==> src/rtl/button_conditioner_if.sv <==
// rtl/button_conditioner_if.sv - raw button levels in, conditioned press pulses out
interface button_conditioner_if;
    logic enter_btn;
    logic sign_btn;
    logic enter;
    logic sign;

    modport master (
        output enter_btn,
        output sign_btn,
        input  enter,
        input  sign
    );

    modport slave (
        input  enter_btn,
        input  sign_btn,
        output enter,
        output sign
    );
endinterface

==> src/rtl/button_conditioner.sv <==
// rtl/button_conditioner.sv - synchronize, debounce and edge-detect the enter and sign buttons
module button_conditioner #(
    parameter int DEBOUNCE_CYCLES = 1000000
) (
    input  logic                 clk,
    input  logic                 rst_n,
    button_conditioner_if.slave  btn
);
    localparam int CW = $clog2(DEBOUNCE_CYCLES);
    localparam logic [CW-1:0] CNT_MAX = CW'(DEBOUNCE_CYCLES - 1);

    logic [1:0] raw;
    assign raw = {btn.sign_btn, btn.enter_btn};

    // channel 0 = enter, channel 1 = sign; each channel has its own private state
    for (genvar i = 0; i < 2; i++) begin : g_ch
        logic          sync1;
        logic          sync2;
        logic          stable;
        logic [CW-1:0] cnt;
        logic          accept;
        logic          pulse;

        // sync2 has held the opposite level for DEBOUNCE_CYCLES consecutive edges
        assign accept = (sync2 != stable) && (cnt == CNT_MAX);

        always_ff @(posedge clk or negedge rst_n) begin
            if (!rst_n) begin
                sync1  <= 1'b0;
                sync2  <= 1'b0;
                stable <= 1'b0;
                cnt    <= '0;
                pulse  <= 1'b0;
            end else begin
                sync1 <= raw[i];
                sync2 <= sync1;
                if (sync2 == stable) begin
                    cnt <= '0;
                end else if (accept) begin
                    stable <= sync2;
                    cnt    <= '0;
                end else begin
                    cnt <= cnt + 1'b1;
                end
                // only a rising accepted level makes a pulse; releases are silent
                pulse <= accept & sync2;
            end
        end
    end

    assign btn.enter = g_ch[0].pulse;
    assign btn.sign  = g_ch[1].pulse;
endmodule

==> src/flat_wrapper.sv <==
// flat-port wrapper written by rule: the top's interface ports become plain ports
module button_conditioner_flat 
#(
    parameter int DEBOUNCE_CYCLES = 1000000
)
  (clk, rst_n, btn_enter_btn, btn_sign_btn, btn_enter, btn_sign);
  button_conditioner_if btn_i ();
  input  logic clk;
  input  logic rst_n;
  input wire logic [$bits(btn_i.enter_btn)-1:0] btn_enter_btn;
  input wire logic [$bits(btn_i.sign_btn)-1:0] btn_sign_btn;
  output wire logic [$bits(btn_i.enter)-1:0] btn_enter;
  output wire logic [$bits(btn_i.sign)-1:0] btn_sign;
  assign btn_i.enter_btn = btn_enter_btn;
  assign btn_i.sign_btn = btn_sign_btn;
  assign btn_enter = btn_i.enter;
  assign btn_sign = btn_i.sign;
  button_conditioner #(.DEBOUNCE_CYCLES(DEBOUNCE_CYCLES)) u_core (.clk(clk), .rst_n(rst_n), .btn(btn_i));
endmodule
==> config.mk <==
export PLATFORM = asap7
export DESIGN_NAME = button_conditioner_flat
export DESIGN_NICKNAME = d
export VERILOG_FILES = /design/src/rtl/button_conditioner_if.sv /design/src/rtl/button_conditioner.sv /design/src/flat_wrapper.sv
export SDC_FILE = /design/constraint.sdc
export NUM_CORES = 1
export LEC_CHECK = 0
export BUFFER_PORTS_ARGS = -buffer_cell BUFx2_ASAP7_75t_R
export CAP_MARGIN = 10
export CORE_MARGIN = 1.2
export CORE_UTILIZATION = 30
export CORNER = BC
export DETAILED_ROUTE_END_ITERATION = 8
export GPL_TIMING_DRIVEN = 0
export RECOVER_POWER = 25
export SLEW_MARGIN = 10
export SYNTH_ARGS = -nofsm -noshare
export SYNTH_HDL_FRONTEND = slang
export SYNTH_SLANG_ARGS = --single-unit
==> constraint.sdc <==
# times in ps, capacitances in fF
create_clock -name clk -period 220 [get_ports clk]
set_clock_uncertainty 20 [all_clocks]
set_input_delay 55 -clock clk [delete_from_list [all_inputs] [get_ports clk]]
set_output_delay 55 -clock clk [all_outputs]
set_load 2 [all_outputs]
### After elaboration in Yosys (flattened, before gate mapping)

Cells that the tools add are included.

| cells by class | value |
|---|---|
| add/sub/neg operators | 2 |
| multipliers | 0 |
| div/mod/pow operators | 0 |
| order comparisons | 0 |
| equal/unequal tests | 6 |
| shift-type cells | 0 |
| muxes and demuxes | 4 |
| bitwise operators | 4 |
| reduce and logical (&&, ||, !) cells | 4 |

Operators by type and width:

| operator | number |
|---|---|
| $mux 20 | 4 |
| $add 20x1->20 const B | 2 |
| $eq 20x20->1 const B | 2 |
| $reduce_and 2->1 | 2 |
| $and 1x1->1 | 2 |
| $eq 1x1->1 | 2 |
| $logic_and 1x1->1 | 2 |
| $ne 1x1->1 | 2 |
| $not 1->1 | 2 |

| word-level totals | value |
|---|---|
| bits in registers | 48 |
| bits in latches | 0 |
| bits in writable memories | 0 |
| ROM bits | 0 |
| bits of input ports | 4 |
| output and inout port bits | 2 |
| word-level logic and storage cells | 30 |
| memories | 0 |

### Depth between registers and ports, before layout

Gate-level depths: netlist of the first run.

| logic depth | value |
|---|---|
| depth after elaboration | 4 |
| depth in mapped cells | 6 |

### Least setup slack after synthesis of the first run

No wires, ideal clock.

| timing path | value |
|---|---|
| path kind | reg2reg |
| start point | reg u_core.g_ch[1].cnt[0] |
| end point | reg u_core.g_ch[1].cnt[18] |
| data arrival time | 207.3 ps |
| data required time | 185.4 ps |
| path slack | -22.0 ps |
| cell stages (with the launch flop) | 7 |
| buffers on the path | 1 |
| period minus slack after synthesis | 242.0 ps |
| cell sequence | DFFASRHQNx1 OR4x1 OR3x1 BUFx3 OR4x1 XOR2x2 AND2x2 |

| between the ends | value |
|---|---|
| cells in the longest elaborated chain, start to end | 4 |

Ends and longest elaborated chain:

| element | line | RTL |
|---|---|---|
| from (decl) | button_conditioner.sv:20 | `logic [CW-1:0] cnt;` |
| from (signal assigned) | button_conditioner.sv:43 | `cnt <= cnt + 1'b1;` |
| branches (longest 2 deep; another with $add 20x1->20) | - |  |
| $mux 20 * | button_conditioner.sv:39 | `end else if (accept) begin` |
| $mux 20 * | button_conditioner.sv:37 | `if (sync2 == stable) begin` |

Every way passes the cells marked *.
A chain may end at the register's enable or synchronous reset.

### Final worst setup path of the first run

| timing path | value |
|---|---|
| start point | reg u_core.g_ch[0].cnt[2] |
| end point | reg u_core.g_ch[0].cnt[19] |

| between the ends | value |
|---|---|
| cells in the longest elaborated chain, start to end | 4 |

Ends and longest elaborated chain:

| element | line |
|---|---|
| from (decl) | button_conditioner.sv:20 |
| from (signal assigned) | button_conditioner.sv:43 |
| branches (longest 2 deep; another with $add 20x1->20) | - |
| $mux 20 * | button_conditioner.sv:39 |
| $mux 20 * | button_conditioner.sv:37 |

Marked as above.

==> impl_metrics.toml, run 1 <==
[floorplan]
rows = 38
initial_utilization_pct = 30.8
pin_count = 6
dieHeight_um = 12.9
die_w_um = 12.9
die_area_um2 = 166
core_um2 = 107

[timing]
rsz0062_at_grt = "true"
period_minus_slack_ps = 232
setup_viol = 8
worst_pin_slew_ps = 158
fmax_ghz = 4.31
period_share_pct = 105
finalSetupTns_ps = -37.3
report.final.hold_viol_count = 0
maxSlewHeadroom_pct = 50.7
drv_slew = 0
finalHoldWorstSlack_ps = 11.8
timing.final.ws_setup_ps = -11.8

[cells_and_area]
drive_gt1_share_pct = 29.9
final_nets = 307
diodes = 0
areaGrowthSynthToFinish_pct = 26.9

[route]
wire_per_inst_um = 1.43
via_per_inst = 5.77
routed_wl_um = 542
vias = 2192
drt-initial-drc-count = 67
drc = 0
ant_nets = 0
dr.pass1.iters = 4

[critical_path]
rr_endpoint = "u_core.g_ch[0].cnt[19]"
cp_max_fo = 6
crit_arrival_ps = 241
crit_type = "flop to flop"
reg2reg_depth = 5
reg2reg_slack_ps = -12
cp-end-kind = "flop"
r2r-start = "u_core.g_ch[0].cnt[2]"
required_ps = 230
critPathLaunchType = "flop"

[clock_tree]
cts_sinks = 48
cts.path.max_buffers = 2
cts_made_buffers = 5
path_clk_slew_ps = 32
cts_tree = "done"
cts_root_buf = "BUFx2"
clkLatencyLatePin_ps = 42
htree_num_levels = 2

[place]
dp_hpwl_um = 346
place_congestion = 0.528
io_buffers = 5

[min_path]
min_from = "btn_sign_btn"
hp-class = "input port to flop"
holdPathEnd = "u_core.g_ch[1].sync1"
hold_depth = 3

[yosys]
synth.most_common_cell = "DFFASRHQNx1"
ys_seq_area_share_pct = 55.2
ys_warn_count = 1
netlist_instances = 207
synth_top_area_cell = "DFFASRHQNx1"
yosysTopAreaCellShare_pct = 55.2
ys_top_cells_by_area = "DFFASRHQNx1 55%, AND3x1 8.5%, NAND2x1 6.9%"
ys.flop_type = "DFFASRHQNx1"
synth.distinct_cells = 26
ys_async_sr_fraction_pct = 100
yosys-top-cells-count = "48 x DFFASRHQNx1, 32 x AND3x1, 26 x NAND2x1"
syn_avg_cell_area_um2 = 0.159
ys_seq_elements = 48
synth_area_um2 = 32.9

[status]
outcome = "complete, but fails checks"
violations = "setup timing"

[pwr]
p_per_area_nw_per_um2 = 9980
ir_worst_vdd_mv = 3.12
p_leak_nw = 21.8

[global_routing]
grt_usage_pct = 4.18
grt_pass1_wl_um = 912
grt_max_degree = 49
overflow = 0
grt_pass1_vias = 2017

[run]
cap_violations = 0
-- layer usage --
layer  routed length, um  track usage, %
M7                     0               0
M6                     0               0
M5                    12            1.49
M4                    31            1.16
M3                   267            7.87
M2                   231            9.99
-- worst max path at each step --
stage,from,end,slack [ps],depth (start not counted)
after floorplan,u_core.g_ch[1].cnt[0],u_core.g_ch[1].cnt[18],-17,6
after global placement,u_core.g_ch[1].cnt[0],u_core.g_ch[1].cnt[18],-26,6
after detailed placement,u_core.g_ch[1].cnt[0],u_core.g_ch[1].cnt[18],-28,6
after CTS,u_core.g_ch[1].cnt[5],u_core.g_ch[1].cnt[18],-13,6
after global routing,u_core.g_ch[0].cnt[2],u_core.g_ch[0].cnt[19],-18,5
final,u_core.g_ch[0].cnt[2],u_core.g_ch[0].cnt[19],-12,5
-- cell usage in the layout (no fill, tap or decap), types with 8 or more instances in the layout --
cell type,n
INVx1,17
NAND2x1,25
DFFASRHQNx1,48
BUFx3,32
OR3x1,11
TIEHIx1,48
AND2x2,8
AND3x1,32
BUFx2,17
OR4x1,12
-- worst max-delay path: stages (launching register included) --
cell         delay (ps)
DFFASRHQNx1          48
OR5x1                42
OR3x2                34
OR4x1                39
OAI21x1              13
AND3x2               21
-- repair_timing --
action / CTS / global route
endpoints found under the hold margin: 2 / 1
resized for setup: 1 / 6
setup buffers: 20 / 15
hold buffers: 3 / 1
pin swaps: 15 / 21
endpoints found under the setup margin: 21 / 20
-- state kept, by name, summed over array words and instances, names as in the netlist --
name and cells:
u_core.btn.enter 1, u_core.btn.sign 1, u_core.g_ch.cnt 40, u_core.g_ch.stable 2
u_core.g_ch.sync1 2, u_core.g_ch.sync2 2
-- where the power goes --
part,switching [W],total (W),internal (W)
registers,0.00000323,0.000197,0.000193
logic,0.0000266,0.0000437,0.0000171
clock network,0.000106,0.000177,0.0000703
-- kinds of logic after synthesis --
family          share of synthesized area [%]
simple gates                             32.8
flops                                    55.2
buf+inv                                  3.41
compound gates                           4.52
xor+xnor                                 3.90
other cells                             0.133
-- metrics by stage --
| step | total power (W) | cell area (um2) | utilization, % | std cells | setup slack (ps) |
|---|---|---|---|---|---|
| floorplan | 0.000228 | 35.0 | - | 254 | -17.2 |
| global placement | 0.000237 | 37.6 | 35.1 | 335 | -26.4 |
| detailed placement | 0.000238 | 37.6 | 35.1 | 335 | -27.6 |
| CTS | 0.000419 | 40.4 | 37.8 | 366 | -13.5 |
| global route | 0.000434 | 41.8 | 39.1 | 380 | -17.7 |
| finish | 0.000417 | 41.8 | 39.1 | 380 | -11.8 |
-- cell type report --
type / count / area [um2]
buffer: 2 / 0.146
tap: 76 / 2.22
clock buffer: 7 / 0.671
tie: 48 / 2.10
fill: 540 / 65.1
inverter: 17 / 0.744
timing repair buffer: 44 / 3.89
clock inverter: 1 / 0.0729
multi-input combinational: 137 / 13.8
sequential: 48 / 18.2
(Power assumes the default switching activity.)
==> run 2: changes to the inputs <==
Clock period 220 ps to 215 ps, I/O delays scaled along.
==> impl_metrics.toml, run 2 (synthesis results as in run 1) <==
[status]
outcome = "complete, but fails checks"
violations = "setup timing"

[cells_and_area]
diodes = 0
drive_gt1_share_pct = 28.4
multi_input_area_um2 = 13.7
largest_reg_flops = 40
areaGrowthSynthToFinish_pct = 25.4
final_nets = 303
largest-register = "u_core.g_ch.cnt"
ff_latch_area_um2 = 18.2
mostFrequentLayoutCells = "48 x DFFASRHQNx1, 48 x TIEHIx1, 32 x AND3x1, 29 x BUFx3, 25 x NAND2x1"
fillers = 543

[timing]
fmax_ghz = 4.28
finalHoldWorstSlack_ps = 11.7
timing.final.ws_setup_ps = -18.4
drv_slew = 0
period_minus_slack_ps = 233
worst_pin_slew_ps = 155
period_share_pct = 109
maxSlewHeadroom_pct = 51.6
rsz0062_at_grt = "true"
report.final.hold_viol_count = 0
setup_viol = 20

[clock_tree]
clkLatencyLatePin_ps = 41
cts.path.max_buffers = 2
cts_sinks = 48
path_clk_slew_ps = 30
cts_made_buffers = 5
cts_tree = "done"
htree_num_levels = 2
cts_root_buf = "BUFx2"

[global_routing]
grt_pass1_wl_um = 903
grt_usage_pct = 4.12
grt_max_degree = 49
overflow = 0
grt_pass1_vias = 1959

[floorplan]
die_w_um = 12.9
rows = 38
dieHeight_um = 12.9
die_area_um2 = 166
core_um2 = 107
pin_count = 6
initial_utilization_pct = 30.8

[critical_path]
reg2reg_slack_ps = -18
cp_slowest_cell = "DFFASRHQNx1"
cp_max_fo = 6
r2r-start = "u_core.g_ch[1].cnt[5]"
cp-end-kind = "flop"
crit_buf_inv = 1
cp_common_cell = "OR4x1"
cp_cell_sequence = "OR4x1 > OR3x1 > BUFx3 > OR4x1 > XOR2x2 > AND2x2"
slowest_delay_ps = 53
crit_arrival_ps = 243
cp_top_family = "simple AND/OR/NAND/NOR gates"
reg2reg_depth = 6
required_ps = 225
crit_type = "flop to flop"
rr_endpoint = "u_core.g_ch[1].cnt[18]"
critPathLaunchType = "flop"

[route]
via_per_inst = 5.82
drt-initial-drc-count = 48
vias = 2181
dr.pass1.iters = 3
drc = 0
wire_per_inst_um = 1.42
routed_wl_um = 534
ant_nets = 0

[run]
cap_violations = 0

[pwr]
ir_worst_vdd_mv = 2.88
switching_power_w = 0.000133
p_leak_nw = 21.1
p_int_w = 0.000283
pwr-share-comb_pct = 10.3
p_per_area_nw_per_um2 = 10100
p_clk_share_pct = 41.4
p_total_w = 0.000417
p_seq_share_pct = 48.3
switching_share_pct = 32.0

[place]
io_buffers = 5
dp_slack_ps = -32.0
place_congestion = 0.529
dp_hpwl_um = 336

[min_path]
holdPathEnd = "u_core.g_ch[1].sync1"
hold_depth = 3
min_from = "btn_sign_btn"
hp-class = "input port to flop"
[run 2: power groups by stage]
| stage | Combinational (W) | Sequential [W] | Clock, W |
|---|---|---|---|
| detailed placement | 0.0000322 | 0.000211 | 0 |
| global route | 0.0000462 | 0.000201 | 0.000185 |
| CTS | 0.0000431 | 0.000201 | 0.000178 |
| global placement | 0.0000320 | 0.000211 | 0 |
| finish | 0.0000430 | 0.000201 | 0.000173 |
| floorplan | 0.0000229 | 0.000210 | 0 |
[run 2: worst register-to-register path: cells and delay by family, from the launching register on]
kind	cells	stage delay, ps
xor+xnor	1	28
simple gates	4	104
buf+inv	1	17
flops	1	53
[run 2: through the flow]
| step | util, % | cell area (um2) | setup TNS (ps) | std cells |
|---|---|---|---|---|
| finish | 38.6 | 41.3 | -141 | 375 |
| global route | 38.6 | 41.3 | -214 | 375 |
| CTS | 37.5 | 40.1 | -168 | 362 |
| detailed placement | 35.1 | 37.6 | -319 | 335 |
| global placement | 35.1 | 37.6 | -308 | 335 |
| floorplan | - | 35.0 | -151 | 254 |
[run 2: routing by layer]
layer  routed length [um]  vias to the layer above  GRT usage, %
M1                      -                      842             -
M2                    235                     1246          10.2
M3                    258                       83          7.56
M4                     29                       10          1.18
M5                     10                        0          1.26
M6                      0                        0             0
M7                      0                        -             0
[run 2: how the worst max path moves through the flow]
stage	startpoint	to	slack, ps	depth (start not counted)
6_report	u_core.g_ch[1].cnt[5]	u_core.g_ch[1].cnt[18]	-18	6
4_1_cts	u_core.g_ch[1].cnt[5]	u_core.g_ch[1].cnt[18]	-21	6
3_5_place_dp	u_core.g_ch[1].cnt[0]	u_core.g_ch[1].cnt[18]	-32	6
2_1_floorplan	u_core.g_ch[1].cnt[0]	u_core.g_ch[1].cnt[18]	-22	6
3_3_place_gp	u_core.g_ch[1].cnt[0]	u_core.g_ch[1].cnt[18]	-31	6
5_1_grt	u_core.g_ch[1].cnt[5]	u_core.g_ch[1].cnt[18]	-21	6
[run 2: repair_timing]
action                                  4_1_cts  5_1_grt
hold buffers                                  4        0
endpoints found under the setup margin       21       20
pin swaps                                    13       14
gates resized for setup                       3        2
setup buffers                                16       14
hold endpoints to repair                      2        0
[run 2: area by class of cell]
cell class / count / area share [%]
sequential: 48 / 44.1
multi-input combinational: 137 / 33.3
timing repair buffer: 39 / 8.22
tap: 76 / 5.37
tie: 48 / 5.08
inverter: 17 / 1.80
clock buffer: 7 / 1.62
buffer: 3 / 0.565
==> run 3: changes to the inputs <==
Settings changed: SKIP_LAST_GASP set to 1.
==> impl_metrics.toml, run 3 (synthesis results as in run 1) <==
[route]
drt-initial-drc-count = 53
vias = 2176
drc = 0
wire_per_inst_um = 1.42
routed-wl-m4_um = 28
routed_wl_um = 534
wl_m2_um = 236
m3_length_um = 258
via_per_inst = 5.80
ant_nets = 0
dr.pass1.iters = 3

[status]
violations = "setup timing"
outcome = "complete, but fails checks"

[timing]
report.final.hold_viol_count = 0
timing.final.ws_setup_ps = -18.4
drv_slew = 0
worst_pin_slew_ps = 155
rsz0062_at_grt = "true"
setup_viol = 20
maxSlewHeadroom_pct = 51.6
period_minus_slack_ps = 233
period_share_pct = 109
finalHoldWorstSlack_ps = 11.7
fmax_ghz = 4.28

[pwr]
p_per_area_nw_per_um2 = 10100
ir_worst_vdd_mv = 2.88
p_leak_nw = 21.1

[floorplan]
pin_count = 6
initial_utilization_pct = 30.8
rows = 38
core_um2 = 107
die_w_um = 12.9
die_area_um2 = 166
dieHeight_um = 12.9

[place]
dp_hpwl_um = 336
dp.cells = 335
io_buffers = 5
dp_slack_ps = -32.0
place_congestion = 0.529

[clock_tree]
path_clk_slew_ps = 30
htree_num_levels = 2
clkLatencyLatePin_ps = 41
cts_made_buffers = 5
cts_root_buf = "BUFx2"
cts_sinks = 48
cts.path.max_buffers = 2
cts_tree = "done"

[global_routing]
grt_max_degree = 49
grt_pass1_wl_um = 903
grt_pass1_vias = 1959
overflow = 0
grt_usage_pct = 4.12

[cells_and_area]
largest-register = "u_core.g_ch.cnt"
mostFrequentLayoutCells = "48 x DFFASRHQNx1, 48 x TIEHIx1, 32 x AND3x1, 29 x BUFx3, 25 x NAND2x1"
final_cells = 375
largest_reg_flops = 40
final_nets = 303
diodes = 0
post-route-util_pct = 38.6
drive_gt1_share_pct = 28.4
areaGrowthSynthToFinish_pct = 25.4

[run]
cap_violations = 0

[critical_path]
crit_type = "flop to flop"
cp_max_fo = 6
critPathLaunchType = "flop"
cp-end-kind = "flop"
crit_arrival_ps = 243
required_ps = 225

[min_path]
hp-class = "input port to flop"
==> run 3: cell counts in the layout (fill, tap and decap cells not counted) <==
Identical to the previous run, type by type.
==> run 3: critical path, cell delays in order, from the launching register on <==
cell and delay, ps:
DFFASRHQNx1 53, OR4x1 33, OR3x1 23, BUFx3 17
OR4x1 33, XOR2x2 28, AND2x2 14
==> run 3: final cells by class <==
| class | instances | area (um2) |
|---|---|---|
| Tap cell | 76 | 2.22 |
| Buffer | 3 | 0.233 |
| Timing Repair Buffer | 39 | 3.40 |
| Fill cell | 543 | 65.6 |
| Clock buffer | 7 | 0.671 |
| Inverter | 17 | 0.744 |
| Multi-Input combinational cell | 137 | 13.7 |
| Sequential cell | 48 | 18.2 |
| Tie cell | 48 | 2.10 |
==> run 3: what timing repair did <==
action	in CTS	in global routing
pin swaps	13	14
gates resized for setup	2	3
setup buffers	16	14
setup endpoints to repair	21	21
hold buffers	4	0
hold endpoints to repair	2	0
gates cloned	0	0
==> run 3: metrics by stage <==
step	power (W)	cell area [um2]	TNS, ps
floorplan	0.000233	35.0	-151
global placement	0.000243	37.6	-308
detailed placement	0.000243	37.6	-319
CTS	0.000422	40.1	-168
global route	0.000433	41.3	-214
finish	0.000417	41.3	-138
==> run 3: power breakdown <==
group | total (W) | switching, W | internal (W)
logic | 0.0000430 | 0.0000269 | 0.0000160
clock network | 0.000173 | 0.000104 | 0.0000691
registers | 0.000201 | 0.00000311 | 0.000198
total | 0.000417 | 0.000134 | 0.000283
==> run 3: path summary, 6_finish.rpt <==
path	start	endpoint	slack, ps	cells past startpoint
min	btn_sign_btn	u_core.g_ch[1].sync1	12	3
max in group asynchronous	rst_n	u_core.g_ch[0].cnt[12]	125	1
max	u_core.g_ch[1].cnt[5]	u_core.g_ch[1].cnt[18]	-18	6
max reg2reg	u_core.g_ch[1].cnt[5]	u_core.g_ch[1].cnt[18]	-18	6
min reg2reg	u_core.g_ch[0].sync1	u_core.g_ch[0].sync2	12	1
min in group asynchronous	rst_n	u_core.g_ch[1].cnt[0]	18	1
==> run 3: routing by layer <==
metal | global-route usage (%) | part of all wire (%) | vias to the layer above
M1 | - | - | 842
M2 | 10.2 | 44 | 1241
M3 | 7.56 | 48 | 83
M4 | 1.18 | 5.2 | 10
M5 | 1.26 | 1.9 | 0
M6 | 0 | 0 | 0
M7 | 0 | 0 | -
